$ cat config.mk
export PLATFORM = ihp-sg13g2
export DESIGN_NAME = fetch_unit
export DESIGN_NICKNAME = d
export VERILOG_FILES = /design/src/rtl/fetch_unit_pkg.sv /design/src/rtl/fetch_fifo.sv /design/src/rtl/fetch_unit.sv
export SDC_FILE = /design/constraint.sdc
export NUM_CORES = 1
export LEC_CHECK = 0
export BUFFER_PORTS_ARGS = -buffer_cell sg13g2_buf_4
export CORE_ASPECT_RATIO = 1.4
export CORE_MARGIN = 18
export CORE_UTILIZATION = 55
export DETAILED_ROUTE_END_ITERATION = 7
export GPL_ROUTABILITY_DRIVEN = 0
export PLACE_DENSITY = 0.76
export SETUP_SLACK_MARGIN = 0.02
export SYNTH_ARGS = -nofsm -noshare
export SYNTH_HDL_FRONTEND = slang
export SYNTH_SLANG_ARGS = --single-unit
$ cat constraint.sdc
create_clock -name clk -period 3.9 [get_ports clk]
set_input_delay 0.78 -clock clk [delete_from_list [all_inputs] [get_ports clk]]
set_output_delay 0.78 -clock clk [all_outputs]
set_load 0.005 [all_outputs]
$ cat src/rtl/fetch_unit_pkg.sv
`default_nettype none
// ============================================================================
//  Module      : fetch_unit_pkg
//  Description : Shared core definitions for the instruction fetch path:
//                default datapath width, AXI response encoding and the
//                layout of one instruction-buffer entry.
//  Ports       : none (package)
//  Revision    : 1.0 - initial release
// ============================================================================
package fetch_unit_pkg;

   // Default address / instruction width of the core.
   localparam int unsigned CORE_XLEN = 32;

   // AXI read response encoding; anything other than OKAY is an error.
   localparam logic [1:0] RESP_OKAY = 2'b00;

   // One buffered instruction. Field order fixes the packed layout that
   // the instruction buffer stores: {data, pc, fault}.
   typedef struct packed {
      logic [CORE_XLEN-1:0] data;
      logic [CORE_XLEN-1:0] pc;
      logic                 fault;
   } fetch_entry_t;

endpackage : fetch_unit_pkg
`default_nettype wire

$ cat src/rtl/fetch_fifo.sv
`default_nettype none
// ============================================================================
//  Module      : fetch_fifo
//  Description : Instruction buffer. Power-of-two deep FIFO with a
//                synchronous flush; push and pop in one cycle both apply.
//  Ports       : clk, rst (async, active-low)
//                push/din        - write one entry
//                pop             - consume head entry
//                flush           - discard all entries (wins over push/pop)
//                dout/valid      - head entry and non-empty flag
//                count           - number of stored entries
//  Revision    : 1.0 - initial release
// ============================================================================
module fetch_fifo #(
   parameter int unsigned DEPTH = 4,
   parameter int unsigned WIDTH = 65
) (
   input  logic                     clk,
   input  logic                     rst,
   input  logic                     push,
   input  logic                     pop,
   input  logic                     flush,
   input  logic [WIDTH-1:0]         din,
   output logic [WIDTH-1:0]         dout,
   output logic                     valid,
   output logic [$clog2(DEPTH):0]   count
);

   localparam int unsigned c_ptr_w = $clog2(DEPTH);
   localparam int unsigned c_cnt_w = c_ptr_w + 1;
   localparam logic [c_cnt_w-1:0] c_depth = c_cnt_w'(DEPTH);

   logic [WIDTH-1:0]   r_mem [DEPTH];
   logic [c_ptr_w-1:0] r_wr_ptr;
   logic [c_ptr_w-1:0] r_rd_ptr;
   logic [c_cnt_w-1:0] r_count;

   logic w_do_push;
   logic w_do_pop;

   // A push into a full buffer is only legal when the head leaves in the
   // same cycle; the producer guarantees this never happens otherwise.
   assign w_do_pop  = pop && (r_count != '0);
   assign w_do_push = push && ((r_count != c_depth) || w_do_pop);

   always_ff @(posedge clk or negedge rst) begin
      if (!rst) begin
         r_wr_ptr <= '0;
         r_rd_ptr <= '0;
         r_count  <= '0;
      end else if (flush) begin
         r_wr_ptr <= '0;
         r_rd_ptr <= '0;
         r_count  <= '0;
      end else begin
         if (w_do_push) begin
            r_wr_ptr <= r_wr_ptr + c_ptr_w'(1);
         end
         if (w_do_pop) begin
            r_rd_ptr <= r_rd_ptr + c_ptr_w'(1);
         end
         case ({w_do_push, w_do_pop})
            2'b10:   r_count <= r_count + c_cnt_w'(1);
            2'b01:   r_count <= r_count - c_cnt_w'(1);
            default: r_count <= r_count;
         endcase
      end
   end

   // Storage needs no reset: nothing is visible until count says so.
   always_ff @(posedge clk) begin
      if (w_do_push && !flush) begin
         r_mem[r_wr_ptr] <= din;
      end
   end

   assign dout  = r_mem[r_rd_ptr];
   assign valid = (r_count != '0);
   assign count = r_count;

endmodule : fetch_fifo
`default_nettype wire

$ cat src/rtl/fetch_unit.sv
`default_nettype none
// ============================================================================
//  Module      : fetch_unit
//  Description : Instruction fetch front end. Issues sequential word reads
//                on an AXI read channel, buffers returned instructions and
//                hands them to decode. Supports single-cycle redirects that
//                flush the buffer and discard responses still in flight.
//  Ports       : clk, rst (async, active-low)
//                axi_imem_ar*    - read address channel (master)
//                axi_imem_r*     - read data channel (master)
//                redirect_valid/redirect_pc - branch/jump redirect
//                inst_valid/inst_ready/inst_data/inst_pc/inst_fault
//                                - decode-stage handshake
//  Revision    : 1.0 - initial release
// ============================================================================
module fetch_unit
   import fetch_unit_pkg::*;
#(
   parameter int unsigned      XLEN     = CORE_XLEN,
   parameter int unsigned      DEPTH    = 4,
   parameter int unsigned      MAX_OUT  = 2,
   parameter logic [XLEN-1:0]  RESET_PC = '0
) (
   input  logic             clk,
   input  logic             rst,
   output logic [XLEN-1:0]  axi_imem_araddr,
   output logic             axi_imem_arvalid,
   input  logic             axi_imem_arready,
   input  logic [XLEN-1:0]  axi_imem_rdata,
   input  logic [1:0]       axi_imem_rresp,
   input  logic             axi_imem_rvalid,
   output logic             axi_imem_rready,
   input  logic             redirect_valid,
   input  logic [XLEN-1:0]  redirect_pc,
   output logic             inst_valid,
   input  logic             inst_ready,
   output logic [XLEN-1:0]  inst_data,
   output logic [XLEN-1:0]  inst_pc,
   output logic             inst_fault
);

   localparam int unsigned c_cnt_w   = $clog2(DEPTH) + 1;
   localparam int unsigned c_sum_w   = c_cnt_w + 1;
   localparam int unsigned c_entry_w = 2 * XLEN + 1;

   localparam logic [c_sum_w-1:0] c_max_out   = c_sum_w'(MAX_OUT);
   localparam logic [c_sum_w-1:0] c_depth     = c_sum_w'(DEPTH);
   localparam logic [XLEN-1:0]    c_word_step = XLEN'(4);
   localparam logic [XLEN-1:0]    c_word_mask = ~XLEN'(3);

   // Next address to request, address of the pending AR, and the PC that
   // belongs to the next response which will be kept.
   logic [XLEN-1:0]    r_pc;
   logic [XLEN-1:0]    r_araddr;
   logic               r_arvalid;
   logic [XLEN-1:0]    r_resp_pc;
   logic [c_cnt_w-1:0] r_acc_cnt;    // accepted, not yet answered
   logic [c_cnt_w-1:0] r_drop_cnt;   // responses still to be discarded

   logic               w_ar_hs;
   logic               w_r_hs;
   logic               w_rsp_cnt;
   logic               w_drop_rsp;
   logic               w_push;
   logic               w_pop;
   logic               w_fault;
   logic               w_raise;
   logic [XLEN-1:0]    w_redirect_pc;
   logic [XLEN-1:0]    w_pc_base;
   logic [c_cnt_w-1:0] w_acc_nxt;
   logic [c_sum_w-1:0] w_inflight_nxt;
   logic [c_sum_w-1:0] w_occ_nxt;

   logic [c_entry_w-1:0] w_fifo_din;
   logic [c_entry_w-1:0] w_fifo_dout;
   logic                 w_fifo_valid;
   logic [c_cnt_w-1:0]   w_fifo_count;
   logic [XLEN-1:0]      w_out_data;
   logic [XLEN-1:0]      w_out_pc;
   logic                 w_out_fault;

   // ------------------------------------------------------------------
   // Handshakes and response classification
   // ------------------------------------------------------------------
   assign axi_imem_rready = rst;

   assign w_ar_hs   = r_arvalid && axi_imem_arready;
   assign w_r_hs    = axi_imem_rvalid && axi_imem_rready;
   assign w_rsp_cnt = w_r_hs && (r_acc_cnt != '0);
   assign w_fault   = (axi_imem_rresp != RESP_OKAY);

   // A response in the redirect cycle belongs to the old path; it is
   // discarded here and therefore left out of the new drop count.
   assign w_drop_rsp = w_r_hs && (redirect_valid || (r_drop_cnt != '0));
   assign w_push     = w_r_hs && !w_drop_rsp;
   assign w_pop      = w_fifo_valid && inst_ready;

   assign w_redirect_pc = redirect_pc & c_word_mask;
   assign w_pc_base     = redirect_valid ? w_redirect_pc : r_pc;

   // ------------------------------------------------------------------
   // Request admission: look at next-cycle accepted count and buffer
   // occupancy so that every accepted request owns a buffer slot.
   // ------------------------------------------------------------------
   assign w_acc_nxt      = r_acc_cnt + c_cnt_w'(w_ar_hs) - c_cnt_w'(w_rsp_cnt);
   assign w_inflight_nxt = c_sum_w'(w_acc_nxt);
   assign w_occ_nxt      = redirect_valid ? '0
                         : c_sum_w'(w_fifo_count) + c_sum_w'(w_push) - c_sum_w'(w_pop);

   assign w_raise = (!r_arvalid || w_ar_hs)
                 && (w_inflight_nxt < c_max_out)
                 && ((w_inflight_nxt + w_occ_nxt) < c_depth);

   // ------------------------------------------------------------------
   // Fetch address, request and bookkeeping registers
   // ------------------------------------------------------------------
   always_ff @(posedge clk or negedge rst) begin
      if (!rst) begin
         r_pc       <= RESET_PC;
         r_araddr   <= '0;
         r_arvalid  <= 1'b0;
         r_resp_pc  <= RESET_PC;
         r_acc_cnt  <= '0;
         r_drop_cnt <= '0;
      end else begin
         // The fetch PC moves past an address as soon as that address is
         // committed to the AR channel; a pending AR is never rewritten,
         // so a redirect only affects the next request raised.
         if (w_raise) begin
            r_arvalid <= 1'b1;
            r_araddr  <= w_pc_base;
            r_pc      <= w_pc_base + c_word_step;
         end else begin
            if (w_ar_hs) begin
               r_arvalid <= 1'b0;
            end
            if (redirect_valid) begin
               r_pc <= w_redirect_pc;
            end
         end

         r_acc_cnt <= w_acc_nxt;

         // In flight = accepted-unanswered plus a pending AR, minus the
         // response being discarded this very cycle.
         if (redirect_valid) begin
            r_drop_cnt <= r_acc_cnt + c_cnt_w'(r_arvalid) - c_cnt_w'(w_rsp_cnt);
         end else if (w_r_hs && (r_drop_cnt != '0)) begin
            r_drop_cnt <= r_drop_cnt - c_cnt_w'(1);
         end

         if (redirect_valid) begin
            r_resp_pc <= w_redirect_pc;
         end else if (w_push) begin
            r_resp_pc <= r_resp_pc + c_word_step;
         end
      end
   end

   assign axi_imem_araddr  = r_araddr;
   assign axi_imem_arvalid = r_arvalid;

   // ------------------------------------------------------------------
   // Buffer entry packing
   // ------------------------------------------------------------------
   generate
      if (XLEN == CORE_XLEN) begin : g_entry_pkg
         fetch_entry_t w_entry_in;
         fetch_entry_t w_entry_out;

         assign w_entry_in.data  = axi_imem_rdata;
         assign w_entry_in.pc    = r_resp_pc;
         assign w_entry_in.fault = w_fault;
         assign w_fifo_din       = w_entry_in;

         assign w_entry_out = w_fifo_dout;
         assign w_out_data  = w_entry_out.data;
         assign w_out_pc    = w_entry_out.pc;
         assign w_out_fault = w_entry_out.fault;
      end else begin : g_entry_raw
         assign w_fifo_din = {axi_imem_rdata, r_resp_pc, w_fault};
         assign {w_out_data, w_out_pc, w_out_fault} = w_fifo_dout;
      end
   endgenerate

   fetch_fifo #(
      .DEPTH (DEPTH),
      .WIDTH (c_entry_w)
   ) u_fifo (
      .clk   (clk),
      .rst   (rst),
      .push  (w_push),
      .pop   (w_pop),
      .flush (redirect_valid),
      .din   (w_fifo_din),
      .dout  (w_fifo_dout),
      .valid (w_fifo_valid),
      .count (w_fifo_count)
   );

   // Outputs read as zero whenever no instruction is presented.
   assign inst_valid = w_fifo_valid;
   assign inst_data  = w_fifo_valid ? w_out_data : '0;
   assign inst_pc    = w_fifo_valid ? w_out_pc   : '0;
   assign inst_fault = w_fifo_valid && w_out_fault;

endmodule : fetch_unit
`default_nettype wire

# [Word level (Yosys, flattened, before mapping)]
# Memory sizes are Yosys's and may differ from the RTL's.
# Index checks and enable logic that the tools add are counted.
[word_totals] mem_count=1 out_inout_bits=100 ram_bits=260 inputBits=72 regBits=110 word_cells=77
[mem_list] name="u_fifo.r_mem" depth=4 word_bits=65 read_ports=1 rd_clocked_by_memory_dff=0 write_ports=1 line_no="fetch_fifo.sv:33" rtl="logic [WIDTH-1:0] r_mem [DEPTH];"
[classes] magnitude_cmp=2 n_mux=19 eq_ne=3 n_reduce_logical=29 n_addsub=14
[ops] op="$mux W32" n=6
[ops] op="$add A32 B3 Y32 const B" n=2
[ops] op="$logic_and A1 B1 Y1" n=13
[ops] op="$reduce_bool A2 Y1" n=6
[ops] op="$reduce_bool A3 Y1" n=4
[ops] op="$mux W3" n=3
[ops] op="$mux W2" n=4
[ops] op="$add A3 B1 Y3" n=2
[ops] op="$pmux W3 S2" n=1
[ops] op="$sub A3 B1 Y3" n=2
[ops] op="$sub A3 B1 Y3 const B" n=2
[ops] op="$add A2 B1 Y2 const B" n=2
[ops] op="$add A3 B1 Y4" n=1
[ops] op="$add A3 B4 Y4" n=1
[ops] op="$lt A4 B3 Y1 const B" n=1
[ops] op="$mux W1" n=4
[ops] op="$mux W4" n=1
[ops] op="$sub A4 B1 Y4" n=1
[ops] op="$add A3 B1 Y3 const B" n=1
[ops] op="$logic_not A1 Y1" n=3
[ops] op="$logic_or A1 B1 Y1" n=3
[ops] op="$lt A3 B2 Y1 const B" n=1
[ops] op="$ne A3 B3 Y1 const B" n=1
[ops] op="$eq A2 B1 Y1 const B" n=1
[ops] op="$eq A2 B2 Y1 const B" n=1

# [Longest topological paths before layout]
[depth] ltp_word=12 ltp_mapped=13 ltp_nobuf=8

# [By module]
# Synthesis repeated with hierarchy kept, for this count alone.
[hier_totals] cells_unflattened=1377 hier_area_um2=32893.0
[modules_own_cells] module="fetch_fifo" instances=1 area_per_inst_um2=21787.3 cells_per_inst=691 seq_area_each_um2=13080.0
[modules_own_cells] module="fetch_unit" instances=1 area_per_inst_um2=11105.7 cells_per_inst=686 seq_area_each_um2=4947.9

# [Worst setup path before layout]
# Ideal clock, no wire load.
[synth_timing] kind="input-to-reg" start="in redirect_valid" end="reg r_pc[30]" path_slack_ns=1.764 setup_time_ns=0.118 required_ns=3.782 t_arrival_ns=2.017 stages=13 n_path_buf=5 cell_sequence="buf_8 > buf_16 > nand3b_1 > a22oi_1 > buf_2 > nand4_1 > buf_4 > nor3_1 > nand3b_1 > buf_4 > nor3_1 > xor2_1 > mux2_1"
[synth_via] elab_chain_cells=11
[synth_lines] element="start, declared" line_no="fetch_unit.sv:33" rtl="input logic redirect_valid,"
[synth_lines] element="$logic_or A1 B1 Y1" line_no="fetch_unit.sv:94" rtl="assign w_drop_rsp = w_r_hs && (redirect_valid || (r_drop_cnt != '0));"
[synth_lines] element="$logic_and A1 B1 Y1" line_no="fetch_unit.sv:94"
[synth_lines] element="$logic_not A1 Y1" line_no="fetch_unit.sv:95" rtl="assign w_push = w_r_hs && !w_drop_rsp;"
[synth_lines] element="$logic_and A1 B1 Y1" line_no="fetch_unit.sv:95"
[synth_lines] element="$add A3 B1 Y4" line_no="fetch_unit.sv:108" rtl=": c_sum_w'(w_fifo_count) + c_sum_w'(w_push) - c_sum_w'(w_pop);"
[synth_lines] element="$sub A4 B1 Y4" line_no="fetch_unit.sv:108"
[synth_lines] element="$mux W4" line_no="fetch_unit.sv:107" rtl="assign w_occ_nxt = redirect_valid ? '0"
[synth_lines] element="$add A3 B4 Y4" line_no="fetch_unit.sv:112" rtl="&& ((w_inflight_nxt + w_occ_nxt) < c_depth);"
[synth_lines] element="$lt A4 B3 Y1" line_no="fetch_unit.sv:112"
[synth_lines] element="$logic_and A1 B1 Y1" line_no="fetch_unit.sv:112"
[synth_lines] element="$mux W32 (*)" line_no="fetch_unit.sv:129" rtl="if (w_raise) begin"
[synth_lines] element="end signal, assigned" line_no="fetch_unit.sv:132" rtl="r_pc <= w_pc_base + c_word_step;"
[synth_lines] element="end signal, assigned" line_no="fetch_unit.sv:138" rtl="r_pc <= w_redirect_pc;"
[synth_lines] element="end, declared" line_no="fetch_unit.sv:53" rtl="logic [XLEN-1:0] r_pc;"
# Every way passes the cells marked *; elsewhere a longest branch is shown, timed or not.
# A chain may end at the register's enable or synchronous reset.

# [Worst setup path in the final report]
# Same ends and word-level chain as after synthesis.

==> metrics.cfg <==
[status]
outcome = finished, final reports clean

[floorplan]
fp.dieW_um = 240
die_area_um2 = 77400
start_util_pct = 55.6
dieHeight_um = 322
tap_cells = 0
row_count = 75
core-area_um2 = 57800
num_io_pins = 172

[place]
placedInstanceArea_um2 = 35900
dp_hpwl_um = 42100
io_buffers = 167

[clock_network]
clkSinkCount = 360
tritoncts.num_buffers = 54
postCtsSetupRepairBufs = 0
cts.repair.resized = 0
clockBufferDepth = 3
cts_tree = built
root_buffer = buf_16
clk_pin_slew_worst_paths_ns = 0.02
cts_hold_buf = 0
worstSkewPairLatency_ns = 0.27
h-tree-depth = 3

[min_path]
hold_class = flip-flop to flip-flop

[finish]
diodes = 0
fin_nets = 1968
layout_commonest_cell = dfrbpq_1
design_area_um2 = 38500
multi_input_area_um2 = 12800
fillers = 2553
fin_util_pct = 66.5
seqCellArea_um2 = 17600
area_growth_pct = 19.7
drive_gt1_share_pct = 13.3
mostFrequentLayoutCells = dfrbpq_1, mux2_1, tiehi

[timing]
setup-tns-final_ns = 0
rsz0062_at_grt = false
final_max_slew_viol_count = 0
fin_worst_hold_slack_ns = 0.265
slew_headroom_pct = 77.7
worst_slew_pin_slew_ns = 0.559
drv_fanout = 0
finalCritPeriodShare_pct = 71.5
timing.fmax_ghz = 0.359
hold_viol = 0
min_period_ns = 2.79
clock_skew_ns = 0.00333
setup_violations = 0

[grt]
antenna_found_initial = 0
grt_pass1_vias = 12300
grt_pass1_wl_um = 85900
grt_start_max_net_pins = 9
gr-total-overflow = 0
grt_use_total_pct = 9.36

[synthesis]
synth-simple-area-share_pct = 10.3
muxShareOfSynthArea_pct = 22.4
synth_comb_area_leader = multiplexers
syn_avg_cell_area_um2 = 22.3
ys_seq_area_share_pct = 54.9
syn_inst = 1440
ys_warn_count = 1
yosys.area_share.xor_xnor_pct = 3.52
ys_types = 39
synth_compound_area_share_pct = 3.50
synth_area_um2 = 32100
synth_seq_cells = 360

[pwr]
p_leak_nw = 1500
finalPower_mw = 10.9
power_switching_mw = 1.95
intPower_mw = 8.91
switching_share_pct = 18.0
power_density_nw_per_um2 = 282
peakVddDrop_v = 0.00423
clkPwrFrac_pct = 29.5
seqPwrFrac_pct = 56.2
pwr-share-comb_pct = 14.3

[critical_path]
cp_max_fo = 8
end_kind = flip-flop
arrival_ns = 2.94
crit_type = input port to flip-flop
crit_required_ns = 4.05
worstSetupStartpointType = input port

[drt]
viasPerCell = 5.97
vias = 11300
drt_first_pass_iters = 4
routed_wl_um = 54900
drtIter0Drc = 457
post-route-drc-count = 0
ant_nets = 0
avgRoutedWirePerCell_um = 28.9

[run]
timing.max_cap.violations = 0

-- metrics by stage --
stage / cells / setup slack [ns]
2_1_floorplan: 1692 / 1.76
3_5_place_dp: 1840 / 0.857
5_1_grt: 1897 / 0.991
4_1_cts: 1897 / 1.17
3_3_place_gp: 1840 / 0.931
6_report: 1897 / 1.11
-- state kept, by name, summed over array words and instances (netlist names), 3 cells and up --
name             flops
r_pc                32
r_drop_cnt           3
r_acc_cnt            3
u_fifo.count         3
axi_imem_araddr     32
r_resp_pc           30
u_fifo.r_mem       252
-- cell usage after synthesis (all sizes together) --
master  instances  area share (%)
nand2b         18            0.53
nand3          25            0.71
buf           156             4.7
nor2b          21            0.64
or2             5            0.14
and3            9            0.36
nand2          94             2.1
tiehi           1           0.023
and2           74             2.1
a221oi          3            0.14
nor3           34             1.1
tielo           1           0.023
dfrbpq        360              55
or3             4            0.16
o21ai          85             2.4
nand3b          6            0.24
nand4          12            0.41
xor2           48             2.2
nor4           15            0.71
a21oi          24            0.68
nor2           43            0.99
inv            32            0.55
mux2          265              15
a21o            3            0.12
mux4           63             7.5
xnor2          30             1.4
a22oi           5            0.17
and4            4            0.18
-- worst paths after layout --
| kind | start | to | slack, ns | cells past startpoint |
|---|---|---|---|---|
| max reg2reg | r_drop_cnt[0] | r_pc[7] | 1.74 | 11 |
| min | r_acc_cnt[1] | r_acc_cnt[1] | 0.26 | 1 |
| min in group asynchronous | rst | axi_imem_arvalid | 0.73 | 1 |
| min reg2reg | r_acc_cnt[1] | r_acc_cnt[1] | 0.26 | 1 |
| max | redirect_valid | r_pc[30] | 1.11 | 13 |
| max in group asynchronous | rst | u_fifo.r_wr_ptr[0] | 1.89 | 6 |
-- kinds of logic after synthesis --
family,Yosys count
and+or+nand+nor,364
DFF,360
muxes,328
buffers and inverters,188
AOI/OAI and AO/OA,120
xor gates and xnor gates,78
other,2
-- power by group through the flow --
stage                     clock [mW]  combinational, mW  sequential [mW]
after CTS                       3.23               1.57             6.11
after floorplan                    0               1.19             6.03
after global placement             0               1.52             6.12
after global routing            3.36               1.70             6.15
after detailed placement           0               1.55             6.14
final                           3.20               1.55             6.11
-- critical path, stage by stage --
cell and delay, ns:
buf_4 0.09, buf_2 0.13, buf_1 0.21, buf_1 0.21, buf_1 0.20, nand2_1 0.13
and2_1 0.13, or3_1 0.16, nor4_2 0.25, nand3b_1 0.23, nor3_1 0.18, xor2_1 0.14
mux2_1 0.10
-- layer usage --
metal	wire, µm	track usage (%)
Metal3	23800	14.3
Metal5	0	0
Metal2	30300	24.2
Metal4	819	0.0567
-- area by class of cell --
class	instances	share of cell area (%)
flip-flops and latches	360	45.8
multi-input cells	890	33.2
repair buffers	304	8.95
clock buffers	57	6.72
tie cells	254	4.79
inverters	32	0.458
(Power assumes the default switching activity.)
